$ cat config.mk
export PLATFORM = ihp-sg13g2
export DESIGN_NAME = seven_seg_mux
export DESIGN_NICKNAME = d
export VERILOG_FILES = /design/src/rtl/seven_seg_pkg.sv /design/src/rtl/seven_seg_decode.sv /design/src/rtl/seven_seg_mux.sv
export SDC_FILE = /design/constraint.sdc
export NUM_CORES = 1
export LEC_CHECK = 0
export BUFFER_PORTS_ARGS = -buffer_cell sg13g2_buf_2
export CORE_MARGIN = 20
export CORE_UTILIZATION = 50
export CTS_BUF_LIST = sg13g2_buf_8
export CTS_CLUSTER_SIZE = 4
export DETAILED_ROUTE_END_ITERATION = 12
export PLACE_DENSITY_LB_ADDON = 0.15
export SKIP_LAST_GASP = 1
export SYNTH_ARGS = -nofsm -noshare
export SYNTH_HDL_FRONTEND = slang
export SYNTH_SLANG_ARGS = --single-unit
export TNS_END_PERCENT = 10
$ cat constraint.sdc
create_clock -name clk -period 1.2 [get_ports clk]
set_input_delay 0.18 -clock clk [delete_from_list [all_inputs] [get_ports clk]]
set_output_delay 0.18 -clock clk [all_outputs]
set_load 0.005 [all_outputs]
$ cat src/rtl/seven_seg_pkg.sv
// Shared types and hex-to-segment table for the two-digit seven-segment multiplexer.
package seven_seg_pkg;

    typedef enum logic [1:0] {
        BLANK_LO,
        SHOW_LO,
        BLANK_HI,
        SHOW_HI
    } seg_state_t;

    localparam logic [6:0] SEG_BLANK = 7'h7F;

    // Active-low patterns, bit0 = a .. bit6 = g
    localparam logic [6:0] SEG_HEX [16] = '{
        7'h40, 7'h79, 7'h24, 7'h30, 7'h19, 7'h12, 7'h02, 7'h78,
        7'h00, 7'h10, 7'h08, 7'h03, 7'h46, 7'h21, 7'h06, 7'h0E
    };

    function automatic logic [6:0] hex_to_seg(input logic [3:0] nibble);
        return SEG_HEX[nibble];
    endfunction

endpackage

$ cat src/rtl/seven_seg_decode.sv
// Combinational nibble to active-low seven-segment pattern.
module seven_seg_decode
    import seven_seg_pkg::*;
(
    input  logic [3:0] nibble,
    output logic [6:0] seg_n
);

    always_comb begin
        seg_n = hex_to_seg(nibble);
    end

endmodule

$ cat src/rtl/seven_seg_mux.sv
// Two-digit hex display multiplexer with blanking gaps and frame-aligned updates.
// Optional SEVSEG_LEADING_ZERO_BLANK_EN darkens digit 1 when the high nibble is zero.
module seven_seg_mux
    import seven_seg_pkg::*;
#(
    parameter int unsigned CLK_HZ       = 24000000,
    parameter int unsigned REFRESH_HZ   = 1000,
    parameter int unsigned BLANK_CYCLES = 64
) (
    input  logic       clk,
    input  logic       rst,
    input  logic       in_valid,
    output logic       in_ready,
    input  logic [7:0] in_data,
    output logic [6:0] seg_n,
    output logic       digit_sel,
    output logic       frame_done
);

    localparam int unsigned DIV   = CLK_HZ / REFRESH_HZ;
    localparam int unsigned CNT_W = $clog2(DIV);
    localparam logic [CNT_W-1:0] BLANK_LAST = CNT_W'(BLANK_CYCLES - 1);
    localparam logic [CNT_W-1:0] SHOW_LAST  = CNT_W'(DIV - BLANK_CYCLES - 1);

    if (BLANK_CYCLES == 0 || BLANK_CYCLES >= DIV) begin : g_bad_blank
        $error("seven_seg_mux: BLANK_CYCLES must satisfy 0 < BLANK_CYCLES < DIV");
    end

    seg_state_t       state_q, state_d;
    logic [CNT_W-1:0] cnt_q;
    logic [7:0]       disp_q, pend_q;
    logic             pend_full_q;
    logic [6:0]       seg_n_q, seg_n_d, dec_seg;
    logic             digit_sel_q, digit_sel_d;
    logic             slot_last, frame_end, accept;
    logic [3:0]       nibble;

    assign slot_last  = (state_q == BLANK_LO || state_q == BLANK_HI) ? (cnt_q == BLANK_LAST)
                                                                     : (cnt_q == SHOW_LAST);
    assign frame_end  = (state_q == SHOW_HI) && slot_last;
    assign accept     = in_valid && !pend_full_q;
    assign in_ready   = !pend_full_q;
    assign frame_done = frame_end;
    assign seg_n      = seg_n_q;
    assign digit_sel  = digit_sel_q;
    assign nibble     = (state_q == SHOW_HI) ? disp_q[7:4] : disp_q[3:0];

    seven_seg_decode u_decode (
        .nibble (nibble),
        .seg_n  (dec_seg)
    );

    always_comb begin
        state_d     = state_q;
        seg_n_d     = SEG_BLANK;
        digit_sel_d = (state_q == BLANK_HI) || (state_q == SHOW_HI);
        unique case (state_q)
            BLANK_LO: state_d = SHOW_LO;
            SHOW_LO: begin
                state_d = BLANK_HI;
                seg_n_d = dec_seg;
            end
            BLANK_HI: state_d = SHOW_HI;
            SHOW_HI: begin
                state_d = BLANK_LO;
`ifdef SEVSEG_LEADING_ZERO_BLANK_EN
                seg_n_d = (disp_q[7:4] == 4'h0) ? SEG_BLANK : dec_seg;
`else
                seg_n_d = dec_seg;
`endif
            end
            default: state_d = BLANK_LO;
        endcase
    end

    always_ff @(posedge clk) begin
        if (rst) begin
            state_q     <= BLANK_LO;
            cnt_q       <= '0;
            seg_n_q     <= SEG_BLANK;
            digit_sel_q <= 1'b0;
            disp_q      <= 8'h00;
            pend_q      <= 8'h00;
            pend_full_q <= 1'b0;
        end else begin
            if (slot_last) begin
                state_q <= state_d;
                cnt_q   <= '0;
            end else begin
                cnt_q <= cnt_q + 1'b1;
            end
            seg_n_q     <= seg_n_d;
            digit_sel_q <= digit_sel_d;
            // Accept needs an empty buffer, so it never collides with the boundary transfer.
            if (frame_end && pend_full_q) begin
                disp_q      <= pend_q;
                pend_full_q <= 1'b0;
            end
            if (accept) begin
                pend_q      <= in_data;
                pend_full_q <= 1'b1;
            end
        end
    end

endmodule

==> impl_metrics.toml, run 1 <==
[synthesis]
netlist_area_um2 = 3900
synth_warnings = 1
dominantRegCellSynth = "sg13g2_dfrbpq_1"
yosys.area.top_type = "sg13g2_dfrbpq_1"
synth_seq_area_share = 0.528
synth_seq_cells = 42
synth.lib_cells_used.distinct = 29
synth_top_cells_by_count = "sg13g2_dfrbpq_1 (42), sg13g2_nand2_1 (32), sg13g2_nor2_1 (24)"
synthCells = 222
synth.top_cell.area_share = 0.528
synth_most_common_cell = "sg13g2_dfrbpq_1"
postSynthAreaPerCell_um2 = 17.6
netlist_top_cells_area = "sg13g2_dfrbpq_1 (53%), sg13g2_mux2_1 (6.5%), sg13g2_nand2_1 (6.0%)"

[sta]
worst_pin_slew_ns = 0.306
clock-skew-final_ns = 0.00433
pins_over_their_fanout_limit = 0
timing.final.crit_share = 0.996
layout_setup_ws_ns = 0.00501
fmax_ghz = 0.837
report.final.hold_viol_count = 0
rsz0062_at_grt = "yes"
hold_slack_ns = 0.170
final_critical_path_required_period_ns = 1.19
finalSetupViolations = 0
max_slew_margin = 0.878
final_max_slew_viol_count = 0

[cells_and_area]
area_delta_synth_final_pct = 24.8
final.fill_count = 362
post_route_cells_drive_above_1_share = 0.154
layout_net_count = 332
fin_cells = 325
antenna_diode_count = 0
layout.core_utilization = 0.666

[critical_path]
criticalPathCategory = "reg2out"
crit_path_start_kind = "flop"
worstPathCellList = "and4_2 > nand3_1 > buf_2 > nor4_2 > buf_2"
critPathMostFrequentCell = "sg13g2_buf_2"
worstSetupEndpointType = "output port"
critPathRequiredTime_ns = 1.02
worst_path_max_delay_cell = "sg13g2_and4_2"
arrival_time_worst_endpoint_ns = 1.01
peak_fanout_along_the_critical_path = 2
worst_path_largest_cell_delay_ns = 0.19

[placed_design]
place.gp.congestion = 0.500
placed_instance_count = 305
place_ws_ns = 0.00532
detailedPlacementHpwl_um = 4330
port_buffers = 20

[cts]
ctsHoldBuffers = 0
cts.sink_count = 42
cts.path.max_buffers = 2
cts_made_buffers = 9
h-tree-depth = 3
cts-root-buf = "sg13g2_buf_8"
tritoncts = "built"
worstSkewPairLatency_ns = 0.17
clkSlewWorstSetupHoldPaths_ns = 0.03

[routing]
vias = 1669
drt_drc_violations_left = 0
detail_route.first_pass.iterations = 5
drt_iter0_markers = 44
wl_per_cell_um = 17.2
via_per_inst = 5.14
detail_route.wirelength_um = 5600
final_antenna_net_count = 0

[floorplanning]
io_pins = 21
floorplan.initialDensity = 0.534
die_area_um2 = 16500
nWellTaps = 0
die_h_um = 128
core.rowCount = 22
chipWidth_um = 128
design.core.area_um2 = 7300

[power_and_ir_drop]
power-per-cell-area_nw_per_um2 = 598
leakagePower_nw = 177
power.ir.vdd_worst_mv = 6.26
report.power.total_w = 0.00291

[global_routing]
grt_start_max_net_pins = 9
first_global_vias = 1762
grt_pass1_wl_um = 9620
gr-usage-all-layers = 0.0522
number_of_antenna_violations_at_the_first_check_in_global_routing = 0
grt-ovfl-total = 0

[outcome]
status = "finished clean"

[flow_run]
cap_violations = 0

[hold_path]
timing.hold.worst.class = "in2reg"
[cell usage in the layout, fill, tap and decap left out, types with 7 or more instances in the layout]
cell type,synthesis,routed
sg13g2_dfrbpq_1,42,35
sg13g2_nand3_1,14,14
sg13g2_nor2b_1,14,14
sg13g2_nor2_1,24,24
sg13g2_buf_8,3,12
sg13g2_inv_1,3,9
sg13g2_buf_2,1,23
sg13g2_buf_1,4,28
sg13g2_xnor2_1,8,8
sg13g2_mux2_1,14,14
sg13g2_a21oi_1,12,12
sg13g2_tiehi,1,42
sg13g2_xor2_1,7,7
sg13g2_dfrbpq_2,0,7
sg13g2_o21ai_1,9,9
sg13g2_nand2_1,32,32
[flip-flops by register name (all words and copies together) (netlist names)]
name,count
state_q,2
cnt_q,15
pend_q,8
disp_q,8
seg_n,7
digit_sel,1
pend_full_q,1
[power by group]
group          switching [W]  internal (W)
clock               0.000358      0.000565
combinational      0.0000486     0.0000332
sequential        0.00000856       0.00189
[through the flow]
stage | cell area (um2) | setup TNS (ns)
5_1_grt | 4860 | -0.848
4_1_cts | 4830 | -0.0299
6_report | 4860 | 0
3_5_place_dp | 4510 | 0
3_3_place_gp | 4510 | 0
2_1_floorplan | 4190 | 0
[kinds of logic after synthesis]
logic type / after synthesis / synth area share
AO/OA/AOI/OAI: 26 / 0.0652
XOR/XNOR: 15 / 0.0559
buffers and inverters: 11 / 0.0321
flip-flops: 42 / 0.528
multiplexers: 14 / 0.0652
other: 1 / 0.00186
AND/OR/NAND/NOR: 113 / 0.252
[metal layers]
layer	wire [um]	track usage	vias to the layer above
Metal1	-	-	954
Metal2	2880	0.123	696
Metal3	2600	0.0898	19
Metal4	122	0	0
Metal5	0	0	-
[worst max-delay path: cells and delay by family, from the launching register on]
family / cells / cell delay, ns
flops: 1 / 0.18
buf+inv: 2 / 0.22
simple gates: 3 / 0.44
[what timing repair did]
item / 4_1_cts / 5_1_grt
endpoints found under the setup margin: 7 / 25
pin swaps: 4 / 5
setup buffers: 4 / 1
gates resized for setup: 9 / 6
[layout make-up]
cell class              count  area (um2)  area share
flip-flops and latches     42        2070       0.426
multi-input cells         168        1730       0.356
repair buffers             55         497       0.102
tie cells                  42         305      0.0627
clock buffers               9         212      0.0436
clock inverters             6        32.7     0.00671
inverters                   3        16.3     0.00336
[worst paths after layout]
kind	start	cells past startpoint	end	slack, ns
worst max-delay path	cnt_q[3]$_SDFF_PP0_	5	frame_done	0.005
worst min-delay path	rst	2	digit_sel$_SDFF_PP0_	0.17
worst max register to register	cnt_q[11]$_SDFF_PP0_	7	disp_q[1]$_SDFFE_PP0P_	0.005
worst min register to register	cnt_q[0]$_SDFF_PP0_	1	cnt_q[0]$_SDFF_PP0_	0.26
Power figures use the tool's default switching activity.
==> run 2: changes to the inputs <==
- CORE_MARGIN: 20 -> 22
==> run 2 against run 1 <==
  * The flow now finishes with violations (setup timing)
  * Final cell count fell by 0.31%
  * Utilization fell by 3.2 points
  * Clock skew fell by 0.0016 ns
  * Critical path depth rose by 2
  * First-iteration DRC count rose by 11%
  * Wire length rose by 2.6%
  * Fmax fell by 2.1%
  * Setup slack got worse by 0.025 ns
  * Worst hold slack improved by 0.0070 ns
  * Non-clock buffer count fell by 1
  * Critical endpoint is now cnt_q[14]$_SDFF_PP0_
  * Largest power group unchanged
==> impl_metrics.toml, run 2 (synthesized netlist as in run 1, its figures left out) <==
[cts]
clkSlewWorstSetupHoldPaths_ns = 0.03
cts.sink_count = 42
worstSkewPairLatency_ns = 0.17
ctsHoldBuffers = 0
tritoncts = "built"
cts_made_buffers = 9
cts.path.max_buffers = 2
h-tree-depth = 3
cts-root-buf = "sg13g2_buf_8"

[cells_and_area]
area_delta_synth_final_pct = 24.2
layout_net_count = 331
flip_flop_count_of_the_largest_register_all_copies_and_words_added = 15
top_library_cells_by_usage_in_the_layout_fill_and_taps_aside = "sg13g2_tiehi (42), sg13g2_dfrbpq_1 (35), sg13g2_nand2_1 (32)"
post_route_cells_drive_above_1_share = 0.154
antenna_diode_count = 0
largestRegisters = "cnt_q x15, disp_q x8, pend_q x8"
layout.core_utilization = 0.634
largest-register = "cnt_q"
layout.cells.most_common = "sg13g2_tiehi"

[sta]
final_critical_path_required_period_ns = 1.22
finalSetupViolations = 5
worst_pin_slew_ns = 0.318
clock-skew-final_ns = 0.00269
report.final.hold_viol_count = 0
fmax_ghz = 0.820
pins_over_their_fanout_limit = 0
max_slew_margin = 0.873
fin_setup_tns_ns = -0.0274
final_max_slew_viol_count = 0
rsz0062_at_grt = "yes"
timing.final.crit_share = 1.02
layout_setup_ws_ns = -0.0200

[routing]
vias = 1682
wl_per_cell_um = 17.7
final_antenna_net_count = 0
detail_route.first_pass.iterations = 4
drt_drc_violations_left = 0
drt_iter0_markers = 49
detailroute.wirelength.metal4_um = 103
via_per_inst = 5.19
detail_route.wirelength.metal2_um = 3090
detail_route.wirelength_um = 5750
dr_wl_metal3_um = 2550

[placed_design]
place.gp.congestion = 0.497
port_buffers = 20
place_ws_ns = 0.0145
detailedPlacementHpwl_um = 4180

[critical_path]
criticalPathCategory = "reg2reg"
arrival_time_worst_endpoint_ns = 1.27
crit_path_start_kind = "flop"
r2r.worst_path.cells = 7
worstSetupEndpointType = "flop"
peak_fanout_along_the_critical_path = 3
critPathRequiredTime_ns = 1.25

[global_routing]
number_of_antenna_violations_at_the_first_check_in_global_routing = 0
grt_pass1_wl_um = 9600
first_global_vias = 1700
grt-ovfl-total = 0
gr-usage-all-layers = 0.0494
grt_start_max_net_pins = 9

[hold_path]
timing.hold.worst_path_depth = 3
timing.hold.worst.class = "in2reg"

[outcome]
status = "complete, but fails checks"
violations = "setup timing"

[power_and_ir_drop]
power_report.internal_total_w = 0.00249
seq_power_share = 0.654
power.combinational.fraction = 0.027
leakagePower_nw = 196
power.ir.vdd_worst_mv = 4.68
power_frac_clock = 0.319
power-per-cell-area_nw_per_um2 = 601
power_switching_share = 0.144
switchingPower_w = 0.000419

[floorplanning]
nWellTaps = 0
die_h_um = 132
design.core.area_um2 = 7640
core.rowCount = 23
io_pins = 21
floorplan.initialDensity = 0.510
chipWidth_um = 132
die_area_um2 = 17500

[flow_run]
cap_violations = 0
==> run 2: cell types whose count changed in the layout (fill, tap and decap cells not counted), sizes merged <==
cell	previous run	this run
buf	64	63
==> run 2: power groups by stage <==
stage / clock network, W / registers, W / logic (W)
global route: 0.00101 / 0.00190 / 0.0000901
finish: 0.000926 / 0.00190 / 0.0000780
global placement: 0 / 0.00192 / 0.0000714
CTS: 0.000955 / 0.00190 / 0.0000764
floorplan: 0 / 0.00192 / 0.0000472
detailed placement: 0 / 0.00192 / 0.0000730
==> run 2: layout make-up <==
type / count / area (um2)
clock inverter: 6 / 32.7
multi-input combinational: 168 / 1740
fill: 405 / 2800
clock buffer: 9 / 212
sequential: 42 / 2070
tie: 42 / 305
inverter: 3 / 16.3
timing repair buffer: 54 / 459
==> run 2: worst max-delay path, cell delays in order, from the launching register on <==
cell	delay, ns
sg13g2_dfrbpq_1	0.18
sg13g2_buf_1	0.07
sg13g2_buf_1	0.08
sg13g2_nand4_1	0.22
sg13g2_nor4_1	0.29
sg13g2_nand2_1	0.11
sg13g2_xor2_1	0.11
sg13g2_nor2_1	0.05
==> run 2: timing repair <==
| action | 4_1_cts | 5_1_grt |
|---|---|---|
| pin swaps | 2 | 1 |
| gates resized for setup | 11 | 3 |
| setup buffers | 9 | 0 |
| setup endpoints to repair | 1 | 28 |
==> run 2: path summary, 6_finish.rpt <==
path / startpoint / to / slack [ns]
setup / recovery: cnt_q[3]$_SDFF_PP0_ / cnt_q[14]$_SDFF_PP0_ / -0.02
hold / removal: in_data[0] / pend_q[0]$_SDFFE_PP0P_ / 0.18
setup reg to reg: cnt_q[3]$_SDFF_PP0_ / cnt_q[14]$_SDFF_PP0_ / -0.02
hold reg to reg: pend_q[0]$_SDFFE_PP0P_ / pend_q[0]$_SDFFE_PP0P_ / 0.30
==> run 2: metal layers <==
layer | vias to the layer above | global-route usage | share of wire
Metal5 | - | 0 | 0
Metal1 | 954 | - | -
Metal2 | 712 | 0.128 | 0.54
Metal4 | 0 | 0 | 0.018
Metal3 | 16 | 0.0763 | 0.44
==> run 2: metrics by stage <==
stage	std cells	hold WS (ns)	total power [W]	instance area [um2]
2_1_floorplan	263	0.278	0.00196	4190
3_3_place_gp	300	0.286	0.00199	4470
3_5_place_dp	300	0.291	0.00199	4470
4_1_cts	324	0.165	0.00293	4820
5_1_grt	324	0.170	0.00300	4840
6_report	324	0.177	0.00291	4840
